===== src/rtl/sram_controller.sv =====
// Bridges 32-bit pipeline loads/stores onto a 16-bit asynchronous SRAM as two
// halfword accesses, freezing the pipeline (ready=0) until the access completes.
module sram_controller #(
  parameter int WAIT_CYCLES = 2
) (
  input  logic        clk,
  input  logic        rst,
  input  logic        MEM_R_EN,
  input  logic        MEM_W_EN,
  input  logic [31:0] ALU_res,
  input  logic [31:0] ST_val,
  output logic [31:0] mem_out,
  output logic        ready,
  output logic [17:0] sram_addr,
  output logic [15:0] sram_dq_out,
  input  logic [15:0] sram_dq_in,
  output logic        sram_dq_oe,
  output logic        sram_we_n
);

  typedef enum logic [2:0] {IDLE, RD_LO, RD_HI, WR_LO, WR_HI, DONE} state_t;

  localparam logic [3:0] LAST_CNT = 4'(WAIT_CYCLES - 1);

  state_t      state_q, state_d;
  logic [3:0]  cnt_q, cnt_d;
  logic [16:0] addr_q, addr_d;
  logic [31:0] data_q, data_d;
  logic [31:0] mem_out_q, mem_out_d;
  logic [31:0] eff;
  logic        last_cycle;
  logic        unused_eff;

  // SRAM window starts at byte address 1024; the byte offset within a word is dropped.
  assign eff        = ALU_res - 32'd1024;
  assign unused_eff = ^{eff[31:19], eff[1:0]};
  assign last_cycle = (cnt_q == LAST_CNT);
  assign mem_out    = mem_out_q;

  always_ff @(posedge clk or posedge rst) begin
    if (rst) begin
      state_q   <= IDLE;
      cnt_q     <= 4'd0;
      addr_q    <= 17'd0;
      data_q    <= 32'd0;
      mem_out_q <= 32'd0;
    end else begin
      state_q   <= state_d;
      cnt_q     <= cnt_d;
      addr_q    <= addr_d;
      data_q    <= data_d;
      mem_out_q <= mem_out_d;
    end
  end

  always_comb begin
    state_d   = state_q;
    cnt_d     = cnt_q;
    addr_d    = addr_q;
    data_d    = data_q;
    mem_out_d = mem_out_q;
    case (state_q)
      IDLE: begin
        cnt_d = 4'd0;
        if (MEM_W_EN) begin
          state_d = WR_LO;
          addr_d  = eff[18:2];
          data_d  = ST_val;
        end else if (MEM_R_EN) begin
          state_d = RD_LO;
          addr_d  = eff[18:2];
        end
      end
      RD_LO, RD_HI, WR_LO, WR_HI: begin
        if (last_cycle) begin
          cnt_d = 4'd0;
          case (state_q)
            RD_LO: begin
              state_d         = RD_HI;
              mem_out_d[15:0] = sram_dq_in;
            end
            RD_HI: begin
              state_d          = DONE;
              mem_out_d[31:16] = sram_dq_in;
            end
            WR_LO:   state_d = WR_HI;
            default: state_d = DONE;
          endcase
        end else begin
          cnt_d = cnt_q + 4'd1;
        end
      end
      // DONE always returns to IDLE so a request still held high is not re-issued.
      default: state_d = IDLE;
    endcase
  end

  always_comb begin
    ready       = 1'b0;
    sram_addr   = 18'd0;
    sram_dq_out = 16'd0;
    sram_dq_oe  = 1'b0;
    sram_we_n   = 1'b1;
    case (state_q)
      IDLE:  ready = ~(MEM_W_EN | MEM_R_EN);
      DONE:  ready = 1'b1;
      RD_LO: sram_addr = {addr_q, 1'b0};
      RD_HI: sram_addr = {addr_q, 1'b1};
      WR_LO: begin
        sram_addr   = {addr_q, 1'b0};
        sram_dq_out = data_q[15:0];
        sram_dq_oe  = 1'b1;
        sram_we_n   = 1'b0;
      end
      WR_HI: begin
        sram_addr   = {addr_q, 1'b1};
        sram_dq_out = data_q[31:16];
        sram_dq_oe  = 1'b1;
        sram_we_n   = 1'b0;
      end
      default: ready = 1'b0;
    endcase
  end

endmodule


===== config.mk =====
export PLATFORM = ihp-sg13g2
export DESIGN_NAME = sram_controller
export DESIGN_NICKNAME = d
export VERILOG_FILES = /design/src/rtl/sram_controller.sv
export SDC_FILE = /design/constraint.sdc
export NUM_CORES = 1
export LEC_CHECK = 0
export ABC_AREA = 1
export BUFFER_PORTS_ARGS = -buffer_cell sg13g2_buf_4
export CELL_PAD_IN_SITES_DETAIL_PLACEMENT = 0
export CELL_PAD_IN_SITES_GLOBAL_PLACEMENT = 1
export CORE_MARGIN = 20
export CORE_UTILIZATION = 39
export CTS_CLUSTER_DIAMETER = 30
export CTS_CLUSTER_SIZE = 7
export DETAILED_ROUTE_END_ITERATION = 16
export PLACE_DENSITY = 0.85
export SYNTH_ARGS = -nofsm -noshare
export SYNTH_HDL_FRONTEND = slang
export SYNTH_SLANG_ARGS = --single-unit

===== constraint.sdc =====
create_clock -name clk -period 2.75 [get_ports clk]
set_clock_uncertainty 0.05 [all_clocks]
set_input_delay 0.55 -clock clk [delete_from_list [all_inputs] [get_ports clk]]
set_output_delay 0.55 -clock clk [all_outputs]
set_load 0.1 [all_outputs]

==> reports/metrics.json, run 1 <==
{
  "maximum_number_of_pins_on_one_net_before_global_route_repair": {"value": 17},
  "row_count": {"value": 34},
  "multi_input_comb_area": {"value": 0.00228, "unit": "mm2"},
  "metal3RoutedLength": {"value": 6.13, "unit": "mm"},
  "cts_tree": {"value": "done"},
  "final_layout_size_suffix_gt1_share": {"value": 27.4, "unit": "%"},
  "cts_num_sinks": {"value": 88},
  "fp.coreArea": {"value": 0.0172, "unit": "mm2"},
  "pin_count": {"value": 153},
  "numCtsBuffers": {"value": 17},
  "ys_ff_latch": {"value": 88},
  "yosysUniqueCellTypes": {"value": 23},
  "clock_tree.buffer_depth": {"value": 2},
  "number_of_buffers_inserted_by_hold_repair_at_cts": {"value": 0},
  "die_h": {"value": 174, "unit": "um"},
  "num-fill-cells": {"value": 958},
  "global_route_wire_length_before_repair": {"value": 23.7, "unit": "mm"},
  "ctsResizeCount": {"value": 0},
  "sequential_element_share_of_the_synthesized_area": {"value": 61.2, "unit": "%"},
  "netlist_area": {"value": 0.00704, "unit": "mm2"},
  "static_leakage": {"value": 542, "unit": "nW"},
  "run_status": {"value": "complete, but fails checks"},
  "grt_antenna_before_repair": {"value": 0},
  "wl_metal4": {"value": 96, "unit": "um"},
  "dominantRegCellSynth": {"value": "sg13g2_dfrbpq_1"},
  "layout_commonest_cell": {"value": "sg13g2_buf_4"},
  "ant_nets": {"value": 0},
  "hpwl": {"value": 12.5, "unit": "mm"},
  "n_antenna_cell": {"value": 0},
  "area_growth": {"value": 36.8, "unit": "%"},
  "floorplan.initialDensity": {"value": 40.9, "unit": "%"},
  "crit_path_required_time": {"value": 2.15, "unit": "ns"},
  "first_global_vias": {"value": 3477},
  "power.total": {"value": 6.92, "unit": "mW"},
  "n_tap_cell": {"value": 0},
  "overflow": {"value": 0},
  "synth-warning-count": {"value": 1},
  "drt-total-wl": {"value": 15.3, "unit": "mm"},
  "drtPass1Iterations": {"value": 4},
  "timing.reg2reg.worst_path_depth": {"value": 7},
  "final-max-slew-violation-count": {"value": 0},
  "crit_path_start_kind": {"value": "flop"},
  "die_boundary_width": {"value": 174, "unit": "um"},
  "timing_hold_violations_final": {"value": 0},
  "critical_path_capture_point_type": {"value": "output port"},
  "remaining_drc_errors": {"value": 0},
  "fin_crit_sh": {"value": 84.2, "unit": "%"},
  "die_outline_area": {"value": 0.0304, "unit": "mm2"},
  "gp_congestion": {"value": 0.542},
  "post_cts.repair.setup_buffers": {"value": 0},
  "worst_min_delay_path_class": {"value": "reg -> reg"},
  "max_cap_violations": {"value": 0},
  "post-route-min-period": {"value": 2.31, "unit": "ns"},
  "grt_use_total": {"value": 6.93, "unit": "%"},
  "num_vias": {"value": 3181},
  "unrepaired_setup_endpoints_after_global_routing": {"value": "false"},
  "clock_tree.root_cell": {"value": "sg13g2_buf_4"},
  "slew_headroom": {"value": 87.3, "unit": "%"},
  "register_area": {"value": 0.00431, "unit": "mm2"},
  "avgSynthCellArea": {"value": 17.4, "unit": "um2"},
  "hold_path_depth": {"value": 2},
  "postSynthNetCount": {"value": 489},
  "synthCells": {"value": 405},
  "design_area": {"value": 0.00963, "unit": "mm2"},
  "timing.critical_path.fanout_max": {"value": 8},
  "clk_latency": {"value": 0.33, "unit": "ns"},
  "timing.setup.tns": {"value": 0, "unit": "ns"},
  "vdd_drop_max": {"value": 0.00610, "unit": "V"},
  "post-route-worst-setup-slack": {"value": 0.436, "unit": "ns"},
  "criticalPathCategory": {"value": "reg -> out"},
  "placed_cell_area": {"value": 0.00920, "unit": "mm2"},
  "tightest_slew": {"value": 0.317, "unit": "ns"},
  "data_arrival_time_of_the_critical_path": {"value": 1.71, "unit": "ns"},
  "placedCellCount": {"value": 566},
  "drt-vias-per-instance": {"value": 5.38},
  "placement.io_buffers": {"value": 137},
  "clock.fmax": {"value": 0.432, "unit": "GHz"},
  "layout.nets": {"value": 669},
  "setup_violators_final": {"value": 0},
  "failing_checks": {"value": "max-fanout violations"},
  "cts.clk_slew.worst_paths": {"value": 0.03, "unit": "ns"},
  "detail_route.wirelength.metal2": {"value": 9.03, "unit": "mm"},
  "preCtsSetupSlack": {"value": 0.775, "unit": "ns"},
  "initial_drc_count": {"value": 94},
  "instances_no_fill": {"value": 591},
  "ctsHtreeMaxLevel": {"value": 4},
  "max_fanout_violation_count": {"value": 1},
  "drt-wirelength-per-cell": {"value": 25.8, "unit": "um"},
  "layout.cells.most_common_list": {"value": "sg13g2_buf_4 (138), sg13g2_dfrbpq_1 (88), sg13g2_nand2_1 (79)"},
  "power_per_cell_area": {"value": 719, "unit": "mW/mm2"}
}
-- area by class of cell --
class,instances,share of cell area (%)
clock buffer,17,4.07
clock inverter,8,0.452
inverter,58,3.32
multi-input combinational,243,23.7
sequential,88,44.8
timing repair buffer,177,23.7
-- cell usage after synthesis, types with 5 or more instances --
cell type	n	area, um2
sg13g2_nor2_1	19	138
sg13g2_dfrbpq_1	88	4310
sg13g2_inv_1	56	305
sg13g2_nand2_1	79	573
sg13g2_mux2_1	24	435
sg13g2_nor3_1	7	63.5
sg13g2_buf_1	11	79.8
sg13g2_buf_2	5	45.4
sg13g2_nor2b_1	13	118
sg13g2_o21ai_1	76	689
sg13g2_a21oi_1	8	72.6
-- final timing paths --
check                           start  slack, ns              end
setup / recovery           state_q[0]       0.44  sram_dq_out[11]
hold / removal             mem_out[7]       0.24       mem_out[7]
setup reg to reg           state_q[0]       1.09       data_q[20]
hold reg to reg            mem_out[7]       0.24       mem_out[7]
max in group asynchronous         rst       1.46       mem_out[0]
min in group asynchronous         rst       0.52      mem_out[17]
-- cells by family after synthesis --
kind of cell              Yosys count  share of synthesized area, %
DFF                                88                          61.2
muxes                              24                          6.19
xor gates and xnor gates            1                         0.206
AOI/OAI and AO/OA                  86                          11.2
and+or+nand+nor                   132                          14.9
buffers and inverters              74                          6.31
-- stage by stage --
step / utilization, % / hold slack (ns)
2_1_floorplan: - / 0.219
5_1_grt: 56.0 / 0.259
3_5_place_dp: 53.4 / 0.234
4_1_cts: 56.0 / 0.246
6_report: 56.0 / 0.242
3_3_place_gp: 53.4 / 0.230
-- power by group --
| part | total (mW) | switching (mW) | internal, mW |
|---|---|---|---|
| sequential | 2.79 | 0.192 | 2.60 |
| clock | 0.772 | 0.324 | 0.447 |
| combinational | 3.36 | 2.42 | 0.941 |
| total | 6.92 | 2.93 | 3.99 |
-- critical path, stage by stage, from the launching register on --
cell and delay, ns:
sg13g2_dfrbpq_1 0.23, sg13g2_inv_1 0.07, sg13g2_nor2_1 0.17, sg13g2_nand2_1 0.23, sg13g2_buf_1 0.16, sg13g2_buf_1 0.18, sg13g2_o21ai_1 0.14, sg13g2_buf_4 0.20
-- routing by layer --
layer	share of wire [%]	vias up	global-route usage (%)
Metal1	-	1734	-
Metal5	0	-	0
Metal3	40	27	10.3
Metal2	59	1420	18.4
Metal4	0.63	0	0
-- state kept, by name (all words and copies together), names as in the netlist --
| signal | flops |
|---|---|
| addr_q | 17 |
| cnt_q | 4 |
| data_q | 32 |
| mem_out | 32 |
| state_q | 3 |
No activity file was read; power rests on OpenSTA's default activity.
==> inputs of run 2 (changes only) <==
clock period = 2.39 ns   (was 2.75 ns; I/O delays follow)
==> reports/metrics.json, run 2 (same netlist as run 1, synthesis figures left out) <==
{
  "timing.reg2reg.worst_path_depth": {"value": 7, "change": "unchanged"},
  "slew_headroom": {"value": 85.2, "unit": "%", "change": "-2.1 points"},
  "crit_path_required_time": {"value": 1.86, "unit": "ns", "change": "-0.29 ns"},
  "overflow": {"value": 0, "change": "unchanged"},
  "initial_drc_count": {"value": 123, "change": "+31%"},
  "cp_num_buf_inv": {"value": 3, "change": "-1"},
  "ant_nets": {"value": 0, "change": "unchanged"},
  "run_status": {"value": "complete, but fails checks"},
  "hpwl": {"value": 12.4, "unit": "mm", "change": "about the same"},
  "layout.nets": {"value": 669, "change": "unchanged"},
  "post-route-min-period": {"value": 2.08, "unit": "ns"},
  "n_antenna_cell": {"value": 0, "change": "unchanged"},
  "layout_commonest_cell": {"value": "sg13g2_buf_4"},
  "final_layout_size_suffix_gt1_share": {"value": 27.4, "unit": "%", "change": "unchanged"},
  "gp_congestion": {"value": 0.539, "change": "-0.55%"},
  "max_fanout_violation_count": {"value": 1, "change": "unchanged"},
  "n_tap_cell": {"value": 0, "change": "unchanged"},
  "clock.fmax": {"value": 0.480, "unit": "GHz"},
  "power_per_cell_area": {"value": 826, "unit": "mW/mm2", "change": "+15%"},
  "data_arrival_time_of_the_critical_path": {"value": 1.56, "unit": "ns", "change": "-0.15 ns"},
  "clock_tree.buffer_depth": {"value": 2, "change": "unchanged"},
  "unrepaired_setup_endpoints_after_global_routing": {"value": "false"},
  "cts.clk_slew.worst_paths": {"value": 0.03, "unit": "ns", "change": "about the same"},
  "timing.setup.tns": {"value": 0, "unit": "ns", "change": "unchanged"},
  "preCtsSetupSlack": {"value": 0.641, "unit": "ns", "change": "-0.134 ns"},
  "cts_tree": {"value": "done"},
  "tightest_slew": {"value": 0.370, "unit": "ns", "change": "+0.0528 ns"},
  "drt-vias-per-instance": {"value": 5.37, "change": "-0.22%"},
  "numCtsBuffers": {"value": 17, "change": "unchanged"},
  "die_h": {"value": 174, "unit": "um", "change": "unchanged"},
  "ctsHtreeMaxLevel": {"value": 4, "change": "unchanged"},
  "layout.cells.most_common_list": {"value": "sg13g2_buf_4 (138), sg13g2_dfrbpq_1 (88), sg13g2_nand2_1 (79)"},
  "cts_num_sinks": {"value": 88, "change": "unchanged"},
  "first_global_vias": {"value": 3467, "change": "-0.29%"},
  "timing.critical_path.from": {"value": "state_q[1]"},
  "worst_hold_slack": {"value": 0.239, "unit": "ns", "change": "-0.00226 ns"},
  "clock_tree.root_cell": {"value": "sg13g2_buf_4"},
  "placement.io_buffers": {"value": 137, "change": "unchanged"},
  "hold_path_startpoint": {"value": "addr_q[16]"},
  "die_outline_area": {"value": 0.0304, "unit": "mm2", "change": "unchanged"},
  "worst_path_max_delay_cell": {"value": "sg13g2_dfrbpq_1"},
  "crit_path_start_kind": {"value": "flop"},
  "worst_min_delay_path_class": {"value": "reg -> reg"},
  "number_of_buffers_inserted_by_hold_repair_at_cts": {"value": 0, "change": "unchanged"},
  "drt-total-wl": {"value": 15.2, "unit": "mm", "change": "-0.37%"},
  "timing_hold_violations_final": {"value": 0, "change": "unchanged"},
  "fin_crit_sh": {"value": 87.2, "unit": "%"},
  "pin_count": {"value": 153, "change": "unchanged"},
  "fp.coreArea": {"value": 0.0172, "unit": "mm2", "change": "unchanged"},
  "grt_use_total": {"value": 6.84, "unit": "%", "change": "-0.084 points"},
  "max_cap_violations": {"value": 0, "change": "unchanged"},
  "final-max-slew-violation-count": {"value": 0, "change": "unchanged"},
  "num_vias": {"value": 3174, "change": "-0.22%"},
  "num-fill-cells": {"value": 944, "change": "-1.5%"},
  "placed_cell_area": {"value": 0.00920, "unit": "mm2", "change": "unchanged"},
  "global_route_wire_length_before_repair": {"value": 23.6, "unit": "mm", "change": "-0.39%"},
  "clk_latency": {"value": 0.33, "unit": "ns", "change": "about the same"},
  "ctsResizeCount": {"value": 0, "change": "unchanged"},
  "startpoint_of_the_lowest_slack_register_to_register_path": {"value": "state_q[0]"},
  "area_growth": {"value": 36.8, "unit": "%", "change": "unchanged"},
  "design_area": {"value": 0.00963, "unit": "mm2", "change": "unchanged"},
  "critical-path-top-delay-family": {"value": "simple AND/OR/NAND/NOR gates"},
  "setup_violators_final": {"value": 0, "change": "unchanged"},
  "post_cts.repair.setup_buffers": {"value": 0, "change": "unchanged"},
  "post-route-worst-setup-slack": {"value": 0.306, "unit": "ns", "change": "-0.129 ns"},
  "vdd_drop_max": {"value": 0.00530, "unit": "V", "change": "-13%"},
  "remaining_drc_errors": {"value": 0, "change": "unchanged"},
  "worstSetupPathDepth": {"value": 7, "change": "unchanged"},
  "floorplan.initialDensity": {"value": 40.9, "unit": "%", "change": "unchanged"},
  "grt_antenna_before_repair": {"value": 0, "change": "unchanged"},
  "static_leakage": {"value": 546, "unit": "nW", "change": "+0.66%"},
  "criticalPathCategory": {"value": "reg -> out"},
  "timing.critical_path.fanout_max": {"value": 7, "change": "-1"},
  "die_boundary_width": {"value": 174, "unit": "um", "change": "unchanged"},
  "critical_path.cell_chain": {"value": "inv_1 > nor3_1 > or2_1 > nor2_2 > buf_1 > nor2b_1 > buf_4"},
  "critical_path_capture_point_type": {"value": "output port"},
  "failing_checks": {"value": "max-fanout violations"},
  "hold_path_depth": {"value": 2, "change": "unchanged"},
  "row_count": {"value": 34, "change": "unchanged"},
  "drtPass1Iterations": {"value": 4, "change": "unchanged"},
  "critPathMaxStageDelay": {"value": 0.22, "unit": "ns", "change": "about the same"},
  "drt-wirelength-per-cell": {"value": 25.7, "unit": "um", "change": "-0.37%"},
  "maximum_number_of_pins_on_one_net_before_global_route_repair": {"value": 17, "change": "unchanged"}
}
## run 2: cell counts in the layout (fill, tap and decap cells not counted)
Identical to the previous run, type by type.
## run 2: power breakdown
group / switching (mW) / internal (mW)
clock: 0.364 / 0.514
combinational: 2.78 / 1.08
sequential: 0.220 / 2.99
## run 2: area by class of cell
| class | count | area (um2) | area share (%) |
|---|---|---|---|
| clock buffer | 17 | 392 | 4.07 |
| clock inverter | 8 | 43.5 | 0.452 |
| inverter | 58 | 319 | 3.32 |
| multi-input combinational | 243 | 2280 | 23.7 |
| sequential | 88 | 4310 | 44.8 |
| timing repair buffer | 177 | 2280 | 23.7 |
## run 2: stage by stage
stage | cells | power [mW] | utilization [%]
after global placement | 566 | 7.08 | 53.4
after global routing | 591 | 8.29 | 56.0
after floorplan | 405 | 6.03 | -
after detailed placement | 566 | 7.14 | 53.4
final | 591 | 7.95 | 56.0
after CTS | 591 | 8.03 | 56.0
## run 2: routing by layer
layer | vias up | wire length (um) | GRT usage [%]
Metal5 | - | 0 | 0
Metal3 | 17 | 6370 | 10.4
Metal2 | 1421 | 8790 | 17.9
Metal1 | 1736 | - | -
Metal4 | 0 | 47 | 0
## run 2: worst paths after layout
| path | to | slack, ns |
|---|---|---|
| setup / recovery | sram_addr[16] | 0.31 |
| setup reg to reg | data_q[15] | 0.78 |
| max in group asynchronous | mem_out[19] | 1.31 |
| hold / removal | addr_q[16] | 0.24 |
| min in group asynchronous | data_q[30] | 0.47 |
| hold reg to reg | addr_q[16] | 0.24 |
## run 2: tightest hold or removal path: stages (launching register included)
cell and delay (ns):
sg13g2_dfrbpq_1 0.18, sg13g2_nand2_1 0.04, sg13g2_nand2_1 0.04
==> inputs of run 3 (changes only) <==
CORE_ASPECT_RATIO = 0.5   (was not set)
MAX_ROUTING_LAYER = Metal4   (was not set)
==> reports/metrics.json, run 3 (same netlist as run 1, synthesis figures left out) <==
{
  "numCtsBuffers": {"value": 17, "change": "unchanged"},
  "swShare": {"value": 40.2, "unit": "%", "change": "-2.1 points"},
  "layout.nets": {"value": 670, "change": "+0.15%"},
  "tightest_slew": {"value": 0.362, "unit": "ns", "change": "-0.00856 ns"},
  "overflow": {"value": 0, "change": "unchanged"},
  "static_leakage": {"value": 534, "unit": "nW", "change": "-2.2%"},
  "drt-wirelength-per-cell": {"value": 24.7, "unit": "um", "change": "-4.1%"},
  "grt_use_total": {"value": 8.82, "unit": "%", "change": "+2.0 points"},
  "power_per_cell_area": {"value": 851, "unit": "mW/mm2", "change": "+3.1%"},
  "worst_min_delay_path_class": {"value": "reg -> reg"},
  "slew_headroom": {"value": 85.6, "unit": "%", "change": "+0.34 points"},
  "pin_count": {"value": 153, "change": "unchanged"},
  "post-route-min-period": {"value": 1.99, "unit": "ns", "change": "-0.0920 ns"},
  "intPower": {"value": 5.09, "unit": "mW", "change": "+11%"},
  "worst_hold_slack": {"value": 0.239, "unit": "ns", "change": "-0.000213 ns"},
  "number_of_buffers_inserted_by_hold_repair_at_cts": {"value": 0, "change": "unchanged"},
  "cts_tree": {"value": "done"},
  "global_route_wire_length_before_repair": {"value": 22.1, "unit": "mm", "change": "-6.4%"},
  "timing.setup.tns": {"value": 0, "unit": "ns", "change": "unchanged"},
  "setup_violators_final": {"value": 0, "change": "unchanged"},
  "instances_no_fill": {"value": 592, "change": "+0.17%"},
  "clock_tree.root_cell": {"value": "sg13g2_buf_8"},
  "fp.coreArea": {"value": 0.0172, "unit": "mm2", "change": "about the same"},
  "row_count": {"value": 24, "change": "-29%"},
  "num_vias": {"value": 3123, "change": "-1.6%"},
  "ctsHtreeMaxLevel": {"value": 4, "change": "unchanged"},
  "hpwl": {"value": 12.0, "unit": "mm", "change": "-3.8%"},
  "floorplan.initialDensity": {"value": 40.9, "unit": "%", "change": "about the same"},
  "die_h": {"value": 135, "unit": "um", "change": "-23%"},
  "die_boundary_width": {"value": 230, "unit": "um", "change": "+32%"},
  "placedCellCount": {"value": 567, "change": "+0.18%"},
  "ant_nets": {"value": 0, "change": "unchanged"},
  "ctsResizeCount": {"value": 0, "change": "unchanged"},
  "grt_antenna_before_repair": {"value": 0, "change": "unchanged"},
  "die_outline_area": {"value": 0.0311, "unit": "mm2", "change": "+2.1%"},
  "area_growth": {"value": 42.1, "unit": "%"},
  "clock.fmax": {"value": 0.502, "unit": "GHz", "change": "+4.6%"},
  "remaining_drc_errors": {"value": 0, "change": "unchanged"},
  "power.switching": {"value": 3.42, "unit": "mW", "change": "+1.7%"},
  "clock_tree.buffer_depth": {"value": 2, "change": "unchanged"},
  "data_arrival_time_of_the_critical_path": {"value": 1.46, "unit": "ns", "change": "-0.10 ns"},
  "crit_path_required_time": {"value": 1.86, "unit": "ns", "change": "about the same"},
  "clk_latency": {"value": 0.29, "unit": "ns", "change": "-0.04 ns"},
  "drtPass1Iterations": {"value": 4, "change": "unchanged"},
  "cts_num_sinks": {"value": 88, "change": "unchanged"},
  "failing_checks": {"value": "max-fanout violations"},
  "placement.io_buffers": {"value": 137, "change": "unchanged"},
  "final-max-slew-violation-count": {"value": 0, "change": "unchanged"},
  "max_fanout_violation_count": {"value": 1, "change": "unchanged"},
  "cts.clk_slew.worst_paths": {"value": 0.03, "unit": "ns", "change": "about the same"},
  "design_area": {"value": 0.0100, "unit": "mm2", "change": "+3.8%"},
  "fin_crit_sh": {"value": 83.3, "unit": "%", "change": "-3.8 points"},
  "initial_drc_count": {"value": 89, "change": "-28%"},
  "post_cts.repair.setup_buffers": {"value": 0, "change": "unchanged"},
  "layout_commonest_cell": {"value": "sg13g2_buf_4"},
  "critical_path_capture_point_type": {"value": "output port"},
  "power.total": {"value": 8.51, "unit": "mW", "change": "+7.0%"},
  "timing_hold_violations_final": {"value": 0, "change": "unchanged"},
  "drt-total-wl": {"value": 14.6, "unit": "mm", "change": "-4.0%"},
  "max_cap_violations": {"value": 0, "change": "unchanged"},
  "crit_path_start_kind": {"value": "flop"},
  "criticalPathCategory": {"value": "reg -> out"},
  "final_layout_size_suffix_gt1_share": {"value": 27.9, "unit": "%", "change": "+0.46 points"},
  "first_global_vias": {"value": 3350, "change": "-3.4%"},
  "share_clk_of_total_power": {"value": 17.2, "unit": "%", "change": "+6.2 points"},
  "comb_power_share": {"value": 45.1, "unit": "%", "change": "-3.5 points"},
  "layout.cells.most_common_list": {"value": "sg13g2_buf_4 (137), sg13g2_dfrbpq_1 (88), sg13g2_nand2_1 (79)"},
  "gp_congestion": {"value": 0.627, "change": "+16%"},
  "share_seq_of_total_power": {"value": 37.8, "unit": "%", "change": "-2.6 points"},
  "timing.critical_path.fanout_max": {"value": 8, "change": "+1"},
  "vdd_drop_max": {"value": 0.00935, "unit": "V", "change": "+76%"},
  "unrepaired_setup_endpoints_after_global_routing": {"value": "false"},
  "placed_cell_area": {"value": 0.00921, "unit": "mm2", "change": "+0.14%"},
  "n_antenna_cell": {"value": 0, "change": "unchanged"},
  "n_tap_cell": {"value": 0, "change": "unchanged"},
  "drt-vias-per-instance": {"value": 5.28, "change": "-1.8%"},
  "run_status": {"value": "complete, but fails checks"},
  "maximum_number_of_pins_on_one_net_before_global_route_repair": {"value": 17, "change": "unchanged"}
}
## run 3: through the flow
step | setup WS [ns] | utilization [%]
6_report | 0.398 | 58.1
4_1_cts | 0.364 | 58.1
3_5_place_dp | 0.685 | 53.5
3_3_place_gp | 0.695 | 53.5
5_1_grt | 0.269 | 58.1
2_1_floorplan | 0.112 | -
## run 3: path summary, 6_finish.rpt
kind | from | endpoint | slack, ns | cells past startpoint
min in group asynchronous | rst | state_q[0] | 0.54 | 3
worst min register to register | mem_out[7] | mem_out[7] | 0.24 | 2
worst max register to register | state_q[0] | data_q[26] | 0.86 | 6
worst max-delay path | state_q[1] | sram_addr[10] | 0.40 | 7
max in group asynchronous | rst | data_q[21] | 1.20 | 5
worst min-delay path | mem_out[7] | mem_out[7] | 0.24 | 2
## run 3: critical path: stages (launching register included)
cell and delay, ns:
sg13g2_dfrbpq_1 0.21, sg13g2_inv_1 0.07, sg13g2_nor3_1 0.17, sg13g2_or2_1 0.17
sg13g2_nor2_2 0.10, sg13g2_buf_1 0.16, sg13g2_nor2_1 0.09, sg13g2_buf_4 0.19
## run 3: layout make-up
cell class                 instances  area (um2)
fill                             909        7200
clock inverter                     8        43.5
clock buffer                      17         749
timing repair buffer             178        2290
multi-input combinational        243        2280
inverter                          58         319
sequential                        88        4310
## run 3: layer usage
layer	vias up	wire, um	global-route usage (%)
Metal1	1744	-	-
Metal5	-	0	-
Metal2	1347	8650	16.9
Metal4	0	170	0
Metal3	32	5770	9.42
## run 3: power groups by stage
stage	clock (mW)	combinational [mW]	sequential (mW)
global placement	0	3.84	3.22
finish	1.46	3.84	3.21
detailed placement	0	3.86	3.24
floorplan	0	1.96	4.08
CTS	1.49	3.87	3.23
global route	1.53	4.03	3.27
